[src/rtl/decrypt.sv]
`default_nettype none
// ============================================================================
// Module : decrypt
// Brief  : Iterative DES (FIPS 46-3) decryption core, one Feistel round per clock.
// Rev    : 1.0  initial release
// ============================================================================

module decrypt (
    input  logic        clk,
    input  logic        rst,
    input  logic        start,
    input  logic [1:64] cip_text1,
    input  logic [1:48] key1,
    input  logic [1:48] key2,
    input  logic [1:48] key3,
    input  logic [1:48] key4,
    input  logic [1:48] key5,
    input  logic [1:48] key6,
    input  logic [1:48] key7,
    input  logic [1:48] key8,
    input  logic [1:48] key9,
    input  logic [1:48] key10,
    input  logic [1:48] key11,
    input  logic [1:48] key12,
    input  logic [1:48] key13,
    input  logic [1:48] key14,
    input  logic [1:48] key15,
    input  logic [1:48] key16,
    output logic [1:64] cip_text2,
    output logic        busy,
    output logic        done
);

    localparam logic [0:0] c_idle = 1'b0;
    localparam logic [0:0] c_run  = 1'b1;

    localparam int c_ip [64] = '{
        58, 50, 42, 34, 26, 18, 10, 2, 60, 52, 44, 36, 28, 20, 12, 4,
        62, 54, 46, 38, 30, 22, 14, 6, 64, 56, 48, 40, 32, 24, 16, 8,
        57, 49, 41, 33, 25, 17,  9, 1, 59, 51, 43, 35, 27, 19, 11, 3,
        61, 53, 45, 37, 29, 21, 13, 5, 63, 55, 47, 39, 31, 23, 15, 7};
    localparam int c_fp [64] = '{
        40, 8, 48, 16, 56, 24, 64, 32, 39, 7, 47, 15, 55, 23, 63, 31,
        38, 6, 46, 14, 54, 22, 62, 30, 37, 5, 45, 13, 53, 21, 61, 29,
        36, 4, 44, 12, 52, 20, 60, 28, 35, 3, 43, 11, 51, 19, 59, 27,
        34, 2, 42, 10, 50, 18, 58, 26, 33, 1, 41,  9, 49, 17, 57, 25};
    localparam int c_e [48] = '{
        32,  1,  2,  3,  4,  5,  4,  5,  6,  7,  8,  9,
         8,  9, 10, 11, 12, 13, 12, 13, 14, 15, 16, 17,
        16, 17, 18, 19, 20, 21, 20, 21, 22, 23, 24, 25,
        24, 25, 26, 27, 28, 29, 28, 29, 30, 31, 32,  1};
    localparam int c_p [32] = '{
        16,  7, 20, 21, 29, 12, 28, 17,  1, 15, 23, 26,  5, 18, 31, 10,
         2,  8, 24, 14, 32, 27,  3,  9, 19, 13, 30,  6, 22, 11,  4, 25};
    // Each S-box is stored row-major: entry index = {b1, b6, b2..b5}.
    localparam int c_sbox [8][64] = '{
        '{14,  4, 13,  1,  2, 15, 11,  8,  3, 10,  6, 12,  5,  9,  0,  7,
           0, 15,  7,  4, 14,  2, 13,  1, 10,  6, 12, 11,  9,  5,  3,  8,
           4,  1, 14,  8, 13,  6,  2, 11, 15, 12,  9,  7,  3, 10,  5,  0,
          15, 12,  8,  2,  4,  9,  1,  7,  5, 11,  3, 14, 10,  0,  6, 13},
        '{15,  1,  8, 14,  6, 11,  3,  4,  9,  7,  2, 13, 12,  0,  5, 10,
           3, 13,  4,  7, 15,  2,  8, 14, 12,  0,  1, 10,  6,  9, 11,  5,
           0, 14,  7, 11, 10,  4, 13,  1,  5,  8, 12,  6,  9,  3,  2, 15,
          13,  8, 10,  1,  3, 15,  4,  2, 11,  6,  7, 12,  0,  5, 14,  9},
        '{10,  0,  9, 14,  6,  3, 15,  5,  1, 13, 12,  7, 11,  4,  2,  8,
          13,  7,  0,  9,  3,  4,  6, 10,  2,  8,  5, 14, 12, 11, 15,  1,
          13,  6,  4,  9,  8, 15,  3,  0, 11,  1,  2, 12,  5, 10, 14,  7,
           1, 10, 13,  0,  6,  9,  8,  7,  4, 15, 14,  3, 11,  5,  2, 12},
        '{ 7, 13, 14,  3,  0,  6,  9, 10,  1,  2,  8,  5, 11, 12,  4, 15,
          13,  8, 11,  5,  6, 15,  0,  3,  4,  7,  2, 12,  1, 10, 14,  9,
          10,  6,  9,  0, 12, 11,  7, 13, 15,  1,  3, 14,  5,  2,  8,  4,
           3, 15,  0,  6, 10,  1, 13,  8,  9,  4,  5, 11, 12,  7,  2, 14},
        '{ 2, 12,  4,  1,  7, 10, 11,  6,  8,  5,  3, 15, 13,  0, 14,  9,
          14, 11,  2, 12,  4,  7, 13,  1,  5,  0, 15, 10,  3,  9,  8,  6,
           4,  2,  1, 11, 10, 13,  7,  8, 15,  9, 12,  5,  6,  3,  0, 14,
          11,  8, 12,  7,  1, 14,  2, 13,  6, 15,  0,  9, 10,  4,  5,  3},
        '{12,  1, 10, 15,  9,  2,  6,  8,  0, 13,  3,  4, 14,  7,  5, 11,
          10, 15,  4,  2,  7, 12,  9,  5,  6,  1, 13, 14,  0, 11,  3,  8,
           9, 14, 15,  5,  2,  8, 12,  3,  7,  0,  4, 10,  1, 13, 11,  6,
           4,  3,  2, 12,  9,  5, 15, 10, 11, 14,  1,  7,  6,  0,  8, 13},
        '{ 4, 11,  2, 14, 15,  0,  8, 13,  3, 12,  9,  7,  5, 10,  6,  1,
          13,  0, 11,  7,  4,  9,  1, 10, 14,  3,  5, 12,  2, 15,  8,  6,
           1,  4, 11, 13, 12,  3,  7, 14, 10, 15,  6,  8,  0,  5,  9,  2,
           6, 11, 13,  8,  1,  4, 10,  7,  9,  5,  0, 15, 14,  2,  3, 12},
        '{13,  2,  8,  4,  6, 15, 11,  1, 10,  9,  3, 14,  5,  0, 12,  7,
           1, 15, 13,  8, 10,  3,  7,  4, 12,  5,  6, 11,  0, 14,  9,  2,
           7, 11,  4,  1,  9, 12, 14,  2,  0,  6, 10, 13, 15,  3,  5,  8,
           2,  1, 14,  7,  4, 10,  8, 13, 15, 12,  9,  0,  3,  5,  6, 11}};

    function automatic logic [1:64] f_ip(input logic [1:64] x);
        logic [1:64] y;
        for (int i = 0; i < 64; i++) y[i+1] = x[c_ip[i]];
        return y;
    endfunction

    function automatic logic [1:64] f_fp(input logic [1:64] x);
        logic [1:64] y;
        for (int i = 0; i < 64; i++) y[i+1] = x[c_fp[i]];
        return y;
    endfunction

    function automatic logic [1:32] f_feistel(input logic [1:32] r, input logic [1:48] k);
        logic [1:48] x;
        logic [1:32] s;
        logic [1:32] p;
        logic [5:0]  six;
        for (int i = 0; i < 48; i++) x[i+1] = r[c_e[i]];
        x = x ^ k;
        for (int b = 0; b < 8; b++) begin
            six = x[6*b+1 +: 6];
            s[4*b+1 +: 4] = 4'(c_sbox[b][{six[5], six[0], six[4:1]}]);
        end
        for (int i = 0; i < 32; i++) p[i+1] = s[c_p[i]];
        return p;
    endfunction

    logic [0:0]  state_q, state_d;
    logic [3:0]  cnt_q, cnt_d;
    logic [1:32] l_q, l_d;
    logic [1:32] r_q, r_d;
    logic [1:64] cip_text2_q, cip_text2_d;
    logic        busy_q, busy_d;
    logic        done_q, done_d;

    logic [1:48] w_keys [16];
    logic [1:48] w_key;
    logic [1:64] w_ip;
    logic [1:32] w_r_next;

    assign w_keys = '{key1, key2, key3, key4, key5, key6, key7, key8,
                      key9, key10, key11, key12, key13, key14, key15, key16};
    // Round cnt+1 uses K(16-cnt): the schedule is walked backwards.
    assign w_key    = w_keys[4'd15 - cnt_q];
    assign w_ip     = f_ip(cip_text1);
    assign w_r_next = l_q ^ f_feistel(r_q, w_key);

    always_comb begin
        state_d     = state_q;
        cnt_d       = cnt_q;
        l_d         = l_q;
        r_d         = r_q;
        cip_text2_d = cip_text2_q;
        busy_d      = busy_q;
        done_d      = 1'b0;
        case (state_q)
            c_idle: begin
                if (start) begin
                    l_d     = w_ip[1:32];
                    r_d     = w_ip[33:64];
                    cnt_d   = 4'd0;
                    busy_d  = 1'b1;
                    state_d = c_run;
                end
            end
            c_run: begin
                l_d   = r_q;
                r_d   = w_r_next;
                cnt_d = cnt_q + 4'd1;
                if (cnt_q == 4'd15) begin
                    cip_text2_d = f_fp({w_r_next, r_q});
                    done_d      = 1'b1;
                    busy_d      = 1'b0;
                    state_d     = c_idle;
                end
            end
            default: state_d = c_idle;
        endcase
    end

    always_ff @(posedge clk) begin
        if (rst) begin
            state_q     <= c_idle;
            cnt_q       <= 4'd0;
            l_q         <= 32'h0;
            r_q         <= 32'h0;
            cip_text2_q <= 64'h0;
            busy_q      <= 1'b0;
            done_q      <= 1'b0;
        end else begin
            state_q     <= state_d;
            cnt_q       <= cnt_d;
            l_q         <= l_d;
            r_q         <= r_d;
            cip_text2_q <= cip_text2_d;
            busy_q      <= busy_d;
            done_q      <= done_d;
        end
    end

    assign cip_text2 = cip_text2_q;
    assign busy      = busy_q;
    assign done      = done_q;

endmodule

`default_nettype wire

[config.mk]
export PLATFORM = asap7
export DESIGN_NAME = decrypt
export DESIGN_NICKNAME = d
export VERILOG_FILES = /design/src/rtl/decrypt.sv
export SDC_FILE = /design/constraint.sdc
export NUM_CORES = 1
export LEC_CHECK = 0
export BUFFER_PORTS_ARGS = -buffer_cell BUFx2_ASAP7_75t_R
export CAP_MARGIN = 20
export CORE_MARGIN = 2.5
export CORE_UTILIZATION = 54
export CORNER = WC
export CTS_CLUSTER_SIZE = 25
export DETAILED_ROUTE_END_ITERATION = 10
export PLACE_DENSITY = 0.84
export RECOVER_POWER = 100
export SLEW_MARGIN = 20
export SYNTH_ARGS = -nofsm -noshare
export SYNTH_HDL_FRONTEND = slang
export SYNTH_SLANG_ARGS = --single-unit
[constraint.sdc]
# times in ps, capacitances in fF
create_clock -name clk -period 940 [get_ports clk]
set_input_delay 188 -clock clk [delete_from_list [all_inputs] [get_ports clk]]
set_output_delay 188 -clock clk [all_outputs]
set_load 1 [all_outputs]
[asap7_excerpts/config.mk]
# Some lines of asap7/config.mk
# A value set with ?= is a default, which the design's own settings replace.
export DONT_USE_CELLS          = *x1p*_ASAP7* *xp*_ASAP7*
export DONT_USE_CELLS          += SDF* ICG*
export IO_PLACER_H             ?= M4
export IO_PLACER_V             ?= M5
export PLACE_DENSITY ?= 0.60
export MIN_ROUTING_LAYER       ?= M2
export MIN_CLK_ROUTING_LAYER   ?= M4
export MAX_ROUTING_LAYER       ?= M7
[asap7_excerpts/tech.lef]
# Some lines of asap7/lef/asap7_tech_1x_201209.lef
LAYER M2
  TYPE ROUTING ;
  DIRECTION HORIZONTAL ;
  WIDTH 0.018 ;
  PITCH 0.045 0.036 ;
END M2
LAYER M3
  TYPE ROUTING ;
  DIRECTION VERTICAL ;
  PITCH 0.036 ;
  WIDTH 0.018 ;
END M3
LAYER M4
  TYPE ROUTING ;
  DIRECTION HORIZONTAL ;
  PITCH 0.048 ;
  WIDTH 0.024 ;
END M4
LAYER M5
  TYPE ROUTING ;
  DIRECTION VERTICAL ;
  PITCH 0.048 ;
  WIDTH 0.024 ;
END M5
LAYER M6
  TYPE ROUTING ;
  DIRECTION HORIZONTAL ;
  PITCH 0.064 ;
  WIDTH 0.032 ;
END M6
LAYER M7
  TYPE ROUTING ;
  DIRECTION VERTICAL ;
  PITCH 0.064 ;
  WIDTH 0.032 ;
  TYPE ROUTING ;
  DIRECTION VERTICAL ;
END M7
# Some lines of asap7/lef/asap7sc7p5t_28_R_1x_220121a.lef
SITE asap7sc7p5t
  CLASS CORE ;
  SIZE 0.054 BY 0.270 ;
END asap7sc7p5t
[asap7_excerpts/setRC.tcl]
# Some lines of asap7/setRC.tcl
# Resistance in kohm and capacitance in fF, per um of wire. Final timing uses extracted values instead.
set_layer_rc -layer M2 -resistance 4.62311E-02 -capacitance 1.84542E-01
set_layer_rc -layer M3 -resistance 3.63251E-02 -capacitance 1.53955E-01
set_layer_rc -layer M4 -resistance 2.03083E-02 -capacitance 1.89434E-01
set_layer_rc -layer M5 -resistance 1.93005E-02 -capacitance 1.71593E-01
set_layer_rc -layer M6 -resistance 1.18619E-02 -capacitance 1.76146E-01
set_layer_rc -layer M7 -resistance 1.25311E-02 -capacitance 1.47030E-01
set_wire_rc -signal -resistance 3.23151E-02 -capacitance 1.73323E-01
set_wire_rc -clock -resistance 5.13971E-02 -capacitance 1.44549E-01
[asap7_excerpts/cells.lib]
/* Excerpt of the cell library that the flow read, with its values unchanged. Cells: for some kinds
   of gate, the type with the most instances after synthesis (run 1). It also covers part of the
   worst setup path after layout (run 1). Some of that path's arcs have their delay table, with only
   the index points near the path's slews and loads. The other tables are samples, cut to their
   first index points. Units and nominal conditions, the same in each file, are given once.
   Everything else is left out. */
/* asap7/lib/NLDM/asap7sc7p5t_INVBUF_RVT_SS_nldm_220122.lib.gz */
library (asap7sc7p5t_INVBUF_RVT_SS_nldm_211120) {
  delay_model : table_lookup;
  capacitive_load_unit (1,ff);
  leakage_power_unit : "1pW";
  time_unit : "1ps";
  voltage_unit : "1V";
  nom_temperature : 100;
  nom_voltage : 0.63;
  operating_conditions (PVT_0P63V_100C) {
    process : 1;
    temperature : 100;
    voltage : 0.63;
  }
  lu_table_template (delay_template_7x7_x1) {
    variable_1 : input_net_transition;
    variable_2 : total_output_net_capacitance;
  }
  cell (BUFx2_ASAP7_75t_R) {
    area : 0.0729;
    leakage_power () {
      value : 1885.9;
    }
    pin (Y) {
      direction : output;
      function : "A";
      max_capacitance : 92.16;
    }
    pin (A) {
      direction : input;
      capacitance : 0.5065;
    }
  }
  cell (BUFx6f_ASAP7_75t_R) {
    area : 0.1458;
    pin (Y) {
      direction : output;
      function : "A";
      max_capacitance : 184.32;
      timing () {
        related_pin : "A";
        timing_sense : positive_unate;
        timing_type : combinational;
        cell_fall (delay_template_7x7_x1) {
          index_1 ("40, 80");
          index_2 ("46.08, 92.16, 184.32");
          values ( \
            "73.7153, 111.175, 186.126", \
            "84.6795, 122.125, 197.015" \
          );
        }
      }
    }
    pin (A) {
      direction : input;
      capacitance : 1.11924;
    }
  }
  cell (INVx1_ASAP7_75t_R) {
    area : 0.04374;
    leakage_power () {
      value : 707.158;
    }
    pin (Y) {
      direction : output;
      function : "!A";
      max_capacitance : 46.08;
    }
    pin (A) {
      direction : input;
      capacitance : 0.578766;
    }
  }
  cell (INVx5_ASAP7_75t_R) {
    area : 0.10206;
    pin (Y) {
      direction : output;
      function : "!A";
      max_capacitance : 184.32;
      timing () {
        related_pin : "A";
        timing_sense : negative_unate;
        timing_type : combinational;
        cell_fall (delay_template_7x7_x1) {
          index_1 ("80, 160");
          index_2 ("2.88, 5.76, 11.52, 23.04");
          values ( \
            "21.3861, 28.4184, 39.0966, 54.4237", \
            "28.6579, 38.5267, 53.4455, 75.5288" \
          );
        }
      }
    }
    pin (A) {
      direction : input;
      capacitance : 2.69779;
    }
  }
}
/* asap7/lib/NLDM/asap7sc7p5t_OA_RVT_SS_nldm_211120.lib.gz */
library (asap7sc7p5t_OA_RVT_SS_nldm_211120) {
  lu_table_template (delay_template_7x7_x1) {
    variable_1 : input_net_transition;
    variable_2 : total_output_net_capacitance;
  }
  cell (OA211x2_ASAP7_75t_R) {
    area : 0.11664;
    leakage_power () {
      value : 2244.72;
    }
    pin (Y) {
      direction : output;
      function : "(A1 * B * C) + (A2 * B * C)";
      max_capacitance : 92.16;
      timing () {
        related_pin : "A2";
        timing_sense : positive_unate;
        timing_type : combinational;
        cell_fall (delay_template_7x7_x1) {
          index_1 ("10, 20, 40");
          index_2 ("1.44, 2.88");
          values ( \
            "50.0065, 56.1222", \
            "52.4528, 58.554", \
            "58.2497, 64.3504" \
          );
        }
      }
    }
    pin (A1) {
      direction : input;
      capacitance : 0.452518;
    }
    pin (A2) {
      direction : input;
      capacitance : 0.481403;
    }
    pin (B) {
      direction : input;
      capacitance : 0.364942;
    }
    pin (C) {
      direction : input;
      capacitance : 0.375156;
    }
  }
}
/* asap7/lib/NLDM/asap7sc7p5t_SEQ_RVT_SS_nldm_220123.lib */
library (asap7sc7p5t_SEQ_RVT_SS_nldm_220123) {
  lu_table_template (delay_template_7x7) {
    variable_1 : input_net_transition;
    variable_2 : total_output_net_capacitance;
  }
  cell (DFFHQNx3_ASAP7_75t_R) {
    area : 0.32076;
    pin (QN) {
      direction : output;
      function : "IQN";
      max_capacitance : 92.16;
      timing () {
        related_pin : "CLK";
        timing_sense : non_unate;
        timing_type : rising_edge;
        cell_rise (delay_template_7x7) {
          index_1 ("20, 40, 80");
          index_2 ("5.76, 11.52, 23.04");
          values ( \
            "110.678, 129.099, 158.621", \
            "117.481, 135.908, 165.425", \
            "127.937, 146.354, 175.88" \
          );
        }
      }
    }
    pin (CLK) {
      direction : input;
      capacitance : 0.447474;
    }
    pin (D) {
      direction : input;
      capacitance : 0.52504;
    }
    ff (IQN,IQNN) {
      clocked_on : "CLK";
      next_state : "!D";
    }
  }
}
/* asap7/lib/NLDM/asap7sc7p5t_SIMPLE_RVT_SS_nldm_211120.lib.gz */
library (asap7sc7p5t_SIMPLE_RVT_SS_nldm_211120) {
  lu_table_template (delay_template_7x7_x1) {
    variable_1 : input_net_transition;
    variable_2 : total_output_net_capacitance;
  }
  power_lut_template (power_template_7x7_x1) {
    variable_1 : input_transition_time;
    variable_2 : total_output_net_capacitance;
  }
  cell (AND2x2_ASAP7_75t_R) {
    area : 0.08748;
    leakage_power () {
      value : 2258.46;
    }
    pin (Y) {
      direction : output;
      function : "(A * B)";
      max_capacitance : 92.16;
      timing () {
        related_pin : "A";
        timing_sense : positive_unate;
        timing_type : combinational;
        cell_fall (delay_template_7x7_x1) {
          index_1 ("20, 40");
          index_2 ("1.44, 2.88");
          values ( \
            "34.9035, 39.6551", \
            "42.3114, 47.0452" \
          );
        }
      }
    }
    pin (A) {
      direction : input;
      capacitance : 0.447496;
    }
    pin (B) {
      direction : input;
      capacitance : 0.490388;
    }
  }
  cell (NAND2x1_ASAP7_75t_R) {
    area : 0.08748;
    leakage_power () {
      value : 1019.9;
    }
    pin (Y) {
      direction : output;
      function : "(!A) + (!B)";
      max_capacitance : 46.08;
      internal_power () {
        related_pin : "B";
        rise_power (power_template_7x7_x1) {
          index_1 ("5, 10, 20");
          index_2 ("0.72, 1.44");
          values ( \
            "0.154834, 0.159677", \
            "0.148475, 0.154539", \
            "0.143537, 0.146808" \
          );
        }
      }
    }
    pin (A) {
      direction : input;
      capacitance : 0.924899;
    }
    pin (B) {
      direction : input;
      capacitance : 0.924444;
    }
  }
  cell (OR5x1_ASAP7_75t_R) {
    area : 0.11664;
    pin (Y) {
      direction : output;
      function : "(A) + (B) + (C) + (D) + (E)";
      max_capacitance : 46.08;
      timing () {
        related_pin : "E";
        timing_sense : positive_unate;
        timing_type : combinational;
        cell_fall (delay_template_7x7_x1) {
          index_1 ("10, 20, 40");
          index_2 ("0.72, 1.44, 2.88");
          values ( \
            "71.802, 78.8959, 90.0949", \
            "73.7134, 80.7947, 91.9709", \
            "76.7967, 83.8743, 95.0801" \
          );
        }
      }
    }
    pin (A) {
      direction : input;
      capacitance : 0.483058;
    }
    pin (B) {
      direction : input;
      capacitance : 0.434739;
    }
    pin (C) {
      direction : input;
      capacitance : 0.433194;
    }
    pin (D) {
      direction : input;
      capacitance : 0.434474;
    }
    pin (E) {
      direction : input;
      capacitance : 0.47167;
    }
  }
}
Word level (Yosys, flattened, before mapping)
Memory sizes are Yosys's and may differ from the RTL's.
Cells that the tools add are included.
Word-level totals
  bits in registers: 135
  ROM bits: 16384
  bits of input ports: 835
  output and inout bits: 66
  memories kept: 8
Memory list
  (no name shown): words 64, width 32, read ports 1, clocked after memory_dff 0, write ports 0, line 111  | s[4*b+1 +: 4] = 4'(c_sbox[b][{six[5], six[0], six[4:1]}]);
  (no name shown): words 64, width 32, read ports 1, clocked after memory_dff 0, write ports 0, line 111
  (no name shown): words 64, width 32, read ports 1, clocked after memory_dff 0, write ports 0, line 111
  (no name shown): words 64, width 32, read ports 1, clocked after memory_dff 0, write ports 0, line 111
  (no name shown): words 64, width 32, read ports 1, clocked after memory_dff 0, write ports 0, line 111
  (no name shown): words 64, width 32, read ports 1, clocked after memory_dff 0, write ports 0, line 111
  2 more memories
Operators by class
  add/sub/neg operators: 2
  magnitude comparators: 9
  eq/ne operators: 3
  mux-type cells: 32
  bitwise operators: 12
  reductions and logical operators: 3
Operator list (number)
  $bmux W48 S4: 1
  $pmux W32 S2: 2
  $mux W48: 2
  $mux W4: 17
  $mux W32: 2
  $ge A7 B7 Y1 const B: 8
  $not A6 Y7: 8
  $xor A48 B48 Y48: 1
  $xor A32 B32 Y32: 1
  $pmux W4 S2: 1
  $ge A5 B5 Y1 const B: 1
  $mux W1: 5
  $not A4 Y5: 1
  $add A4 B1 Y4 const B: 1
  $eq A4 B4 Y1 const B: 1
  $pmux W1 S2: 2
  $reduce_and A2 Y1: 2
  $sub A4 B4 Y4 const A: 1
  $ne A2 B1 Y1 const B: 1
  $ne A2 B2 Y1 const B: 1
  $reduce_or A2 Y1: 1
  $not A1 Y1: 1

Logic depth before layout (Yosys ltp)
Gate-level depths: netlist (run 1).
  depth in word-level cells: 12
  depth in mapped cells: 17

Worst setup path after synthesis (run 1)
No wires, ideal clock.
  path kind: register to register
  start point: register cnt_q[0]
  end point: register r_q[23] in the netlist's numbering
  library setup time: 30.0 ps
  data arrival time: 775.1 ps
  slack: 134.9 ps
  stages on the path, launching flop included: 15
  path buffers: 4
  cells stage by stage: DFFHQNx1 BUFx6f BUFx3 BUFx3 NAND2x1 AO33x2 OA211x2 AOI211x1 BUFx3 XNOR2x2 AO33x2 AO221x1 AO21x1 NAND3x1 AND4x1
Between the ends
  longest elaborated chain between the ends: 12
  elaborated cells on any way between the ends: 13
  classes of those cells: 1 x add/sub; 1 x order compare; 6 x mux; 4 x bitwise; 1 x memory
RTL lines
  start, declared: line 118  | logic [3:0] cnt_q, cnt_d;
  start signal, assigned: line 181  | cnt_q <= cnt_d;
  $sub A4 B4 Y4 (*): line 133  | assign w_key = w_keys[4'd15 - cnt_q];
  $not A4 Y5 (implied by the code) (*): line 133
  $bmux W48 S4 (*): line 133
  $mux W48 (implied by the code) (*) (2 in a row): line 133
  $xor A48 B48 Y48 (*): line 108  | x = x ^ k;
  $not A6 Y7 (implied by the code) (*): line 111
  $mem_v2 Z64 W32 or $ge A7 B7 Y1 (tied branches)
  $mux W4 (implied by the code) (*) (2 in a row): line 111
  $xor A32 B32 Y32 (*): line 135  | assign w_r_next = l_q ^ f_feistel(r_q, w_key);
  $pmux W32 S2 (*): line 145  | case (state_q)
  end signal, assigned: line 183  | r_q <= r_d;
  end, declared: line 120  | logic [1:32] r_q, r_d;
Mark *: on every way between the ends. The rest lies on a longest branch, timed or not. The select of a mux whose other input is x is not followed.
A chain may end at the register's enable or synchronous reset.

Worst setup path in the final report (run 1)
  start point: register cnt_q[1]
  end point: register r_q[31] in the netlist's numbering
Same word-level chain as after synthesis.

Cells and area after synthesis (run 1), for the excerpt's cell types
Cells by type
  NAND2x1: number 552, area 48.289 um2
  OA211x2: number 342, area 39.891 um2
  INVx1: number 310, area 13.559 um2
  BUFx2: number 275, area 20.048 um2
  AND2x2: number 212, area 18.546 um2
  OR5x1: number 19, area 2.216 um2
  BUFx6f: number 8, area 1.166 um2
  types not in the excerpt (36): number 1522, area 204.441 um2
  all cells: number 3240, area 348.156 um2

Worst setup path after layout (run 1), arc by arc
With extracted wires. A load is pins plus wire; the timer also models wire resistance, so a delay can differ from the table's value at that load.
Launch
  path kind: register to register
  launch clock arrival: 114.9 ps
Arcs
  DFFHQNx3: arc CLK->QN, transitions rise->rise, wire delay to the input 0.0 ps, input transition 21.0 ps, fanout 13, load capacitance 14.92 fF, arc delay 136.4 ps, arrival at the output 251.2 ps
  INVx5: arc A->Y, transitions rise->fall, wire delay to the input 4.2 ps, input transition 106.9 ps, fanout 9, load capacitance 7.38 fF, arc delay 34.9 ps, arrival at the output 290.3 ps
  BUFx6f: arc A->Y, transitions fall->fall, wire delay to the input 0.5 ps, input transition 40.6 ps, fanout 74, load capacitance 46.84 fF, arc delay 55.6 ps, arrival at the output 346.4 ps
  OA211x2: arc C->Y, transitions fall->fall, wire delay to the input 41.0 ps, input transition 154.4 ps, fanout 1, load capacitance 0.77 fF, arc delay 104.2 ps, arrival at the output 491.7 ps
  OR3x1: arc C->Y, transitions fall->fall, wire delay to the input 0.1 ps, input transition 25.1 ps, fanout 2, load capacitance 5.58 fF, arc delay 74.8 ps, arrival at the output 566.6 ps
  NAND3x1: arc C->Y, transitions fall->rise, wire delay to the input 3.3 ps, input transition 72.3 ps, fanout 2, load capacitance 2.08 fF, arc delay 53.8 ps, arrival at the output 623.6 ps
  AOI211x1: arc A1->Y, transitions rise->fall, wire delay to the input 0.2 ps, input transition 58.6 ps, fanout 10, load capacitance 6.68 fF, arc delay 86.3 ps, arrival at the output 710.1 ps
  BUFx2: arc A->Y, transitions fall->fall, wire delay to the input 1.2 ps, input transition 148.8 ps, fanout 4, load capacitance 2.79 fF, arc delay 68.6 ps, arrival at the output 779.8 ps
  AND4x1: arc B->Y, transitions fall->fall, wire delay to the input 0.3 ps, input transition 26.9 ps, fanout 1, load capacitance 0.61 fF, arc delay 28.6 ps, arrival at the output 808.7 ps
  AO21x1: arc B->Y, transitions fall->fall, wire delay to the input 0.0 ps, input transition 14.1 ps, fanout 2, load capacitance 1.32 fF, arc delay 37.3 ps, arrival at the output 846.0 ps
  OR5x1: arc E->Y, transitions fall->fall, wire delay to the input 0.1 ps, input transition 21.2 ps, fanout 1, load capacitance 0.58 fF, arc delay 72.5 ps, arrival at the output 918.6 ps
  AND2x2: arc A->Y, transitions fall->fall, wire delay to the input 0.0 ps, input transition 23.9 ps, fanout 1, load capacitance 1.78 fF, arc delay 37.4 ps, arrival at the output 956.1 ps
  XNOR2x1: arc B->Y, transitions fall->fall, wire delay to the input 0.3 ps, input transition 17.3 ps, fanout 2, load capacitance 1.07 fF, arc delay 31.9 ps, arrival at the output 988.2 ps
  OA211x2: arc A2->Y, transitions fall->fall, wire delay to the input 0.1 ps, input transition 23.1 ps, fanout 1, load capacitance 0.64 fF, arc delay 50.0 ps, arrival at the output 1038.2 ps
End of the path
  data arrival time: 1038.2 ps
  data required time: 1039.6 ps
  slack: 1.4 ps

==> results of run 1 <==
==> registers in the layout, indices dropped and copies added (netlist names) <==
register	flops
cip_text2	64
r_q	32
cnt_q	4
done	1
busy	1
l_q	32
state_q	1
==> report_power, final <==
group / switching, uW / internal, uW / total (uW)
registers: 23.1 / 148 / 171
logic: 338 / 332 / 674
clock network: 66.0 / 117 / 183
total: 427 / 596 / 1030
==> layout make-up <==
type,count,area (um2)
Multi-Input combinational cell,2460,269
Fill cell,3625,222
Timing Repair Buffer,1028,77.1
Sequential cell,135,39.5
Inverter,312,13.9
Tap cell,233,6.79
Clock buffer,22,6.39
Clock inverter,8,0.729
==> cell families after synthesis <==
kind of cell | Yosys count
AOI/OAI and AO/OA | 1043
xor gates and xnor gates | 65
adders and majority gates | 9
buffers and inverters | 645
DFF | 135
and+or+nand+nor | 1343
==> through the flow <==
stage	instance area (um2)	hold WS, ps
CTS	414	76.9
global placement	407	76.4
detailed placement	407	76.8
global route	414	79.9
finish	414	77.1
floorplan	348	74.4
==> placed cells by master (no fill, tap or decap), types with 12 or more instances in the layout <==
cell type / netlist / routed
OA33x2: 27 / 27
XNOR2x2: 45 / 45
OA211x2: 342 / 342
AND3x1: 101 / 101
BUFx2: 275 / 989
OAI21x1: 53 / 53
BUFx6f: 8 / 21
OR5x1: 19 / 19
AO32x1: 27 / 27
AO22x1: 45 / 45
AND4x1: 77 / 77
NOR2x1: 61 / 61
AO21x1: 149 / 149
OAI22x1: 31 / 31
INVx1: 310 / 306
BUFx3: 49 / 12
OR3x1: 135 / 135
AOI21x1: 28 / 28
AO211x2: 29 / 29
DFFHQNx1: 135 / 131
AOI211x1: 91 / 91
XOR2x2: 14 / 14
BUFx16f: 0 / 16
OR4x1: 54 / 54
NOR3x1: 36 / 36
AO221x1: 32 / 32
OA21x2: 104 / 104
AOI221x1: 14 / 14
NAND3x1: 36 / 36
AND2x2: 212 / 212
OR2x2: 42 / 42
AO33x2: 53 / 53
NAND2x1: 552 / 552
AND5x1: 18 / 18
==> path summary, 6_finish.rpt <==
kind,cells after the start,endpoint,startpoint,slack [ps]
setup / recovery,13,r_q[31]$_SDFFE_PP0P_,cnt_q[1]$_SDFFE_PP0P_,1
hold / removal,1,cip_text2[21]$_SDFFE_PP0P_,cip_text2[21]$_SDFFE_PP0P_,77
setup reg to reg,13,r_q[31]$_SDFFE_PP0P_,cnt_q[1]$_SDFFE_PP0P_,1
hold reg to reg,1,cip_text2[21]$_SDFFE_PP0P_,cip_text2[21]$_SDFFE_PP0P_,77
==> what timing repair did <==
| item | CTS | global route |
|---|---|---|
| gates resized for setup | 0 | 2 |
| setup buffers | 0 | 0 |
| setup endpoints to repair | 0 | 1 |
==> critical path, cell delays in order, from the launching register on <==
cell      delay (ps)
DFFHQNx3         136
INVx5             35
BUFx6f            56
OA211x2          104
OR3x1             75
NAND3x1           54
AOI211x1          86
BUFx2             69
AND4x1            29
AO21x1            37
OR5x1             72
AND2x2            37
XNOR2x1           32
OA211x2           50
==> routing by layer <==
metal	vias to the layer above	part of all wire, %
M5	50	10
M3	4434	38
M4	829	23
M7	-	0.092
M2	18844	28
M6	10	0.32
M1	13184	-
==> results.py, run 1 <==
metrics = {
    "yosys": {
        "yosys.area_share.adder_pct": 0.339,
        "synth-main-ff-cell": "DFFHQNx1",
        "ys_seq_area_share_pct": 11.3,
        "synth_common_cells": "NAND2x1, OA211x2, INVx1",
        "synth-compound-area-share_pct": 37.9,
        "ys_types": 43,
        "async_flop_share_pct": 0,
        "synth_area_um2": 348,
        "synth_comb_area_leader": "compound AO/OA/AOI/OAI gates",
        "yosys.area_share.simple_pct": 36.1,
        "syn_avg_cell_area_um2": 0.107,
        "synth_top_area_share_pct": 13.9,
        "yosysWarnings": 1,
        "synthCells": 3240,
        "syn_nets": 4075,
        "ys_seq_elements": 135,
        "yosysMostFrequentCell": "NAND2x1",
        "synth_top_area_cell": "NAND2x1",
        "synth_xor_area_share_pct": 3.02,
        "ys_top_cells_by_area": "NAND2x1, OA211x2, DFFHQNx1",
    },
    "routing": {
        "m2_length_um": 4480,
        "routed_wl_um": 16200,
        "wl_m4_um": 3800,
        "dr.pass1.iters": 4,
        "dr_total_vias": 37351,
        "dr_wl_m3_um": 6200,
        "remaining_drc_errors": 0,
        "drtIter0Drc": 1365,
        "avgRoutedWirePerCell_um": 3.87,
        "ant_nets": 0,
        "viasPerCell": 8.90,
    },
    "power": {
        "p_leak_uw": 4.71,
        "p_per_area_nw_per_um2": 2480,
        "ir_worst_vdd_uv": 1450,
        "p_total_uw": 1030,
    },
    "setup_path": {
        "crit_path_end_kind": "flip-flop",
        "cp-start-kind": "flip-flop",
        "cp_max_fo": 74,
        "path_class": "reg -> reg",
        "required_ps": 1040,
        "crit_arrival_ps": 1038,
    },
    "timing": {
        "fin_crit_ps": 939,
        "finClkSkew_ps": 9.61,
        "fin_setup_tns_ps": 0,
        "setup_viol": 0,
        "drv_slew": 111,
        "hold_viol": 0,
        "fin_crit_sh_pct": 99.9,
        "worstMarginPinSlew_ps": 469,
        "fin_ws_ps": 1.39,
        "fmax_mhz": 1070,
        "slew_headroom_pct": -46.5,
        "rsz0062_at_grt": "no",
    },
    "clock_network": {
        "cts_root_buffer": "BUFx8",
        "ctsHoldBuffers": 0,
        "cts_tree": "built",
        "clk_latency_ps": 115,
        "cts_sinks": 135,
        "clockBufferDepth": 2,
        "h-tree-depth": 4,
        "cts_made_buffers": 17,
        "path_clk_slew_ps": 21,
    },
    "layout": {
        "drive_above_1_share_pct": 49.4,
        "instances_no_fill": 4198,
        "utilization_pct": 65.1,
        "nets": 4789,
        "n_antenna_cell": 0,
        "area_growth_pct": 18.9,
    },
    "die": {
        "rows": 93,
        "die_h_um": 30.4,
        "die_area_um2": 924,
        "core_um2": 636,
        "pin_count": 901,
        "start_util_pct": 54.7,
        "die_w_um": 30.4,
    },
    "placed_design": {
        "port_buffers": 900,
        "hpwl_um": 13700,
        "pre_cts_ws_ps": 37.4,
        "place.gp.congestion": 0.689,
        "dp_cells": 4168,
    },
    "grt": {
        "grt_busiest_layer": "M2",
        "gr-usage-m4_pct": 18.1,
        "grt_util_m2_pct": 36.6,
        "grt_pass1_wl_um": 21600,
        "grtUsagem3_pct": 31.9,
        "grt_max_degree": 76,
        "grt_pass1_vias": 31272,
        "grt_usage_pct": 19.7,
        "gr-total-overflow": 0,
    },
    "run": {
        "maxCapViolations": 0,
    },
    "hold_path": {
        "hold_path_class": "reg -> reg",
    },
    "run_status": {
        "status": "finished, violations left",
        "failed_checks": "max-slew violations",
    },
}
No activity file was read; power rests on OpenSTA's default activity.
==> inputs of run 2 (changes only) <==
--- a/config.mk
+++ b/config.mk
@@ -14,6 +14,7 @@
 export DETAILED_ROUTE_END_ITERATION = 10
 export PLACE_DENSITY = 0.84
 export RECOVER_POWER = 100
+export SETUP_SLACK_MARGIN = 10.0
 export SLEW_MARGIN = 20
 export SYNTH_ARGS = -nofsm -noshare
 export SYNTH_HDL_FRONTEND = slang
==> results.py, run 2 (synthesized netlist as in run 1, its figures left out) <==
metrics = {
    "run_status": {
        "status": "finished, violations left",
        "failed_checks": "max-slew violations",
    },
    "power": {
        "p_leak_uw": 4.72,
        "ir_worst_vdd_uv": 1450,
        "pwr-share-seq_pct": 16.6,
        "p_per_area_nw_per_um2": 2480,
        "switching_share_pct": 41.5,
        "switchingPower_uw": 427,
        "clockPowerShare_pct": 17.8,
        "internal-power_uw": 597,
        "power_frac_comb_pct": 65.5,
    },
    "clock_network": {
        "clk_latency_ps": 116,
        "cts_root_buffer": "BUFx8",
        "post-cts-setup-buffer-count": 0,
        "ctsHoldBuffers": 0,
        "cts_sinks": 135,
        "path_clk_slew_ps": 19,
        "h-tree-depth": 4,
        "cts_resized": 0,
        "clockBufferDepth": 2,
        "cts_made_buffers": 17,
        "cts_tree": "built",
    },
    "die": {
        "die_area_um2": 924,
        "start_util_pct": 54.7,
        "rows": 93,
        "core_um2": 636,
        "pin_count": 901,
        "die_w_um": 30.4,
        "die_h_um": 30.4,
    },
    "timing": {
        "finClkSkew_ps": 9.75,
        "hold_viol": 0,
        "rsz0062_at_grt": "yes",
        "fin_crit_sh_pct": 99.4,
        "fin_ws_ps": 5.89,
        "drv_slew": 114,
        "fmax_mhz": 1070,
        "slew_headroom_pct": -46.7,
        "fin_crit_ps": 934,
        "worstMarginPinSlew_ps": 469,
        "fin_setup_tns_ps": 0,
        "setup_viol": 0,
    },
    "setup_path": {
        "required_ps": 1044,
        "cp_common_cell": "INVx1",
        "critPathTopFamily": "buffers and inverters",
        "cp_slowest_stage_delay_ps": 245,
        "slowest_stage": "INVx1",
        "cp_num_buf_inv": 2,
        "crit_arrival_ps": 1038,
        "cp_max_fo": 39,
        "path_class": "reg -> reg",
        "crit_chain": "INVx1 > AND2x2 > AO21x1 > INVx1 > AO32x1 > OR3x1",
        "crit_path_end_kind": "flip-flop",
        "cp-start-kind": "flip-flop",
    },
    "run": {
        "maxCapViolations": 0,
    },
    "grt": {
        "grt_usage_pct": 19.7,
        "gr-total-overflow": 0,
        "grt_pass1_wl_um": 21600,
        "grt_max_degree": 76,
        "grt_pass1_vias": 31272,
    },
    "layout": {
        "num-fill-cells": 3626,
        "nets": 4789,
        "n_antenna_cell": 0,
        "largest_register_ff_count": 64,
        "instances_no_fill": 4198,
        "drive_above_1_share_pct": 49.4,
        "final_common_cell": "BUFx2",
        "final_cell_mix": "BUFx2, NAND2x1, OA211x2",
        "area_growth_pct": 18.9,
        "design_area_um2": 414,
    },
    "hold_path": {
        "hold_path_class": "reg -> reg",
    },
    "placed_design": {
        "place.gp.congestion": 0.689,
        "hpwl_um": 13700,
        "dp_cells": 4168,
        "pre_cts_ws_ps": 37.4,
        "port_buffers": 900,
        "place_area_um2": 407,
    },
    "routing": {
        "remaining_drc_errors": 0,
        "drtIter0Drc": 1310,
        "routed_wl_um": 16200,
        "avgRoutedWirePerCell_um": 3.86,
        "ant_nets": 0,
        "dr.pass1.iters": 5,
        "viasPerCell": 8.88,
        "dr_total_vias": 37292,
    },
}
==> run 2: changes by cell type in the layout (fill, tap and decap cells not counted) <==
cell      delta
BUFx5        +1
DFFHQNx3     +1
AND2x4       +1
INVx4        -1
DFFHQNx1     -1
BUFx2        -1
AND2x2       -1
INVx1        +1
==> run 2: through the flow <==
stage	hold slack [ps]	util, %	total power, uW
global placement	76.4	63.9	825
finish	77.1	65.1	1030
CTS	76.9	65.1	1010
detailed placement	76.8	64.0	832
floorplan	74.4	-	718
global route	79.9	65.1	1050
==> run 2: power by group through the flow <==
stage                     Combinational (uW)  Sequential [uW]  Clock (uW)
after floorplan                          561              157           0
after global placement                   652              174           0
after detailed placement                 658              174           0
after CTS                                660              170         182
after global routing                     691              171         187
final                                    674              171         183
==> run 2: area by class of cell <==
type                    instances  area [um2]  share of cell area, %
clock inverters                 8       0.729                  0.176
inverters                     312        13.8                   3.34
multi-input cells            2460         270                   65.1
repair buffers               1028        77.1                   18.6
well taps                     233        6.79                   1.64
flip-flops and latches        135        39.5                   9.55
clock buffers                  22        6.39                   1.54
==> run 2: path summary, 6_finish.rpt <==
kind                                    from                    endpoint  slack, ps  depth (start not counted)
hold reg to reg   cip_text2[21]$_SDFFE_PP0P_  cip_text2[21]$_SDFFE_PP0P_         77                          1
setup / recovery          state_q$_SDFF_PP0_  cip_text2[32]$_SDFFE_PP0P_          6                          6
setup reg to reg          state_q$_SDFF_PP0_  cip_text2[32]$_SDFFE_PP0P_          6                          6
hold / removal    cip_text2[21]$_SDFFE_PP0P_  cip_text2[21]$_SDFFE_PP0P_         77                          1
==> run 2: metal layers <==
metal  GRT usage [%]  wire length (um)  up-vias
M7             0.120                19        -
M2              36.6              4360    18671
M3              31.9              6190     4549
M1                 -                 -    13183
M5              11.8              1690       52
M6             0.390                54       14
M4              18.1              3910      823
==> run 2: worst reg2reg max path, stage delays in order, from the launching register on <==
cell and delay [ps]:
DFFHQNx3 171, INVx1 246, AND2x2 86, AO21x1 78
INVx1 193, AO32x1 106, OR3x1 44
==> inputs of run 3 (changes only) <==
--- a/config.mk
+++ b/config.mk
@@ -7,6 +7,7 @@
 export LEC_CHECK = 0
 export BUFFER_PORTS_ARGS = -buffer_cell BUFx2_ASAP7_75t_R
 export CAP_MARGIN = 20
+export CORE_ASPECT_RATIO = 0.7
 export CORE_MARGIN = 2.5
 export CORE_UTILIZATION = 54
 export CORNER = WC
==> results.py, run 3 (synthesized netlist as in run 1, its figures left out) <==
metrics = {
    "routing": {
        "dr_total_vias": 37360,
        "wl_m4_um": 3660,
        "ant_nets": 0,
        "remaining_drc_errors": 0,
        "m2_length_um": 4400,
        "dr.pass1.iters": 5,
        "avgRoutedWirePerCell_um": 3.83,
        "drtIter0Drc": 1514,
        "viasPerCell": 9.00,
        "routed_wl_um": 15900,
        "dr_wl_m3_um": 5820,
    },
    "hold_path": {
        "hold_path_class": "reg -> reg",
    },
    "grt": {
        "gr-total-overflow": 0,
        "grt_usage_pct": 19.1,
        "grt_pass1_vias": 31419,
        "grt_max_degree": 83,
        "grt_pass1_wl_um": 21300,
    },
    "layout": {
        "final_common_cell": "BUFx2",
        "nets": 4780,
        "area_growth_pct": 18.8,
        "final_cell_mix": "BUFx2, NAND2x1, OA211x2",
        "n_antenna_cell": 0,
        "drive_above_1_share_pct": 49.5,
        "largest_register_ff_count": 64,
    },
    "timing": {
        "drv_slew": 77,
        "hold_viol": 0,
        "fin_crit_ps": 946,
        "rsz0062_at_grt": "yes",
        "worstMarginPinSlew_ps": 497,
        "fmax_mhz": 1060,
        "slew_headroom_pct": -55.2,
        "finClkSkew_ps": 11.2,
        "fin_setup_tns_ps": -24.6,
        "setup_viol": 8,
        "fin_crit_sh_pct": 101,
        "fin_ws_ps": -5.58,
    },
    "setup_path": {
        "crit_path_end_kind": "flip-flop",
        "cp-start-kind": "flip-flop",
        "cp_max_fo": 43,
        "r2r_start": "cnt_q[0]$_SDFFE_PP0P_",
        "crit_arrival_ps": 1037,
        "r2r_cells": 13,
        "r2r-end": "r_q[24]$_SDFFE_PP0P_",
        "r2r_slack_ps": -6,
        "critPathLaunch": "cnt_q[0]$_SDFFE_PP0P_",
        "path_class": "reg -> reg",
        "cp-endpoint": "r_q[24]$_SDFFE_PP0P_",
        "required_ps": 1032,
    },
    "clock_network": {
        "cts_root_buffer": "BUFx8",
        "clk_latency_ps": 115,
        "h-tree-depth": 4,
        "path_clk_slew_ps": 21,
        "ctsHoldBuffers": 0,
        "cts_made_buffers": 17,
        "cts_tree": "built",
        "cts_sinks": 135,
        "clockBufferDepth": 2,
    },
    "die": {
        "die_w_um": 35.3,
        "core_um2": 630,
        "start_util_pct": 55.3,
        "die_area_um2": 928,
        "die_h_um": 26.2,
        "rows": 77,
        "pin_count": 901,
    },
    "power": {
        "p_leak_uw": 4.72,
        "p_total_uw": 1030,
        "ir_worst_vdd_uv": 1760,
        "p_per_area_nw_per_um2": 2480,
    },
    "placed_design": {
        "place.gp.congestion": 0.695,
        "port_buffers": 900,
        "hpwl_um": 13300,
    },
    "run": {
        "maxCapViolations": 0,
    },
    "run_status": {
        "failed_checks": "max-slew violations, negative setup slack",
        "status": "finished, violations left",
    },
}
==> run 3: cell count changes in the layout (fill, tap and decap cells not counted), sizes merged <==
cell / change
BUF: -13
CKINVDC: +6
==> run 3: routing by layer <==
metal	part of all wire [%]	track usage, %
M4	23	15.9
M3	37	29.0
M7	0.025	0
M2	28	37.0
M5	12	14.0
M6	0.53	0.707
==> run 3: through the flow <==
| stage | util, % | cells | instance area [um2] | hold WS [ps] | setup slack [ps] |
|---|---|---|---|---|---|
| 2_1_floorplan | - | 3240 | 348 | 74.4 | 135 |
| 3_3_place_gp | 64.2 | 4114 | 405 | 76.7 | 36.1 |
| 3_5_place_dp | 64.2 | 4114 | 405 | 77.3 | 27.0 |
| 4_1_cts | 65.5 | 4146 | 413 | 77.3 | 23.4 |
| 5_1_grt | 65.7 | 4151 | 414 | 80.0 | -1.20 |
| 6_report | 65.7 | 4151 | 414 | 77.6 | -5.58 |
==> run 3: power by group <==
group	leakage (uW)	internal (uW)	total, uW	switching [uW]
logic	4.21	332	674	338
clock network	0.149	107	182	75.1
registers	0.364	147	171	23.2
total	4.72	586	1030	436
==> run 3: worst min-delay path by stage <==
stage / cells past startpoint / slack, ps / start / end
global placement: 1 / 77 / cip_text2[34]$_SDFFE_PP0P_ / cip_text2[34]$_SDFFE_PP0P_
CTS: 1 / 77 / cip_text2[34]$_SDFFE_PP0P_ / cip_text2[34]$_SDFFE_PP0P_
global route: 1 / 80 / cip_text2[5]$_SDFFE_PP0P_ / cip_text2[5]$_SDFFE_PP0P_
floorplan: 1 / 74 / cip_text2[2]$_SDFFE_PP0P_ / cip_text2[2]$_SDFFE_PP0P_
finish: 1 / 78 / cip_text2[38]$_SDFFE_PP0P_ / cip_text2[38]$_SDFFE_PP0P_
detailed placement: 1 / 77 / cip_text2[34]$_SDFFE_PP0P_ / cip_text2[34]$_SDFFE_PP0P_
==> run 3: critical path: stages, from the launching register on <==
cell and delay [ps]:
DFFHQNx3 121, BUFx6f 59, BUFx3 86, AND2x2 47, AO21x1 45, OA211x2 66
OA21x2 42, OR4x1 109, OA21x2 59, OA211x2 48, OR4x1 60, OA31x2 45
XOR2x2 51, OA211x2 37
==> run 3: layout make-up <==
type | count | area [um2]
clock buffers | 18 | 5.51
clock inverters | 14 | 2.74
fillers | 3498 | 216
inverters | 312 | 13.9
multi-input cells | 2460 | 270
flip-flops and latches | 135 | 39.5
well taps | 193 | 5.63
repair buffers | 1019 | 76.7
==> run 3: what timing repair did <==
action,4_1_cts,5_1_grt
setup buffers,0,5
setup endpoints to repair,2,33
gates resized for setup,1,10
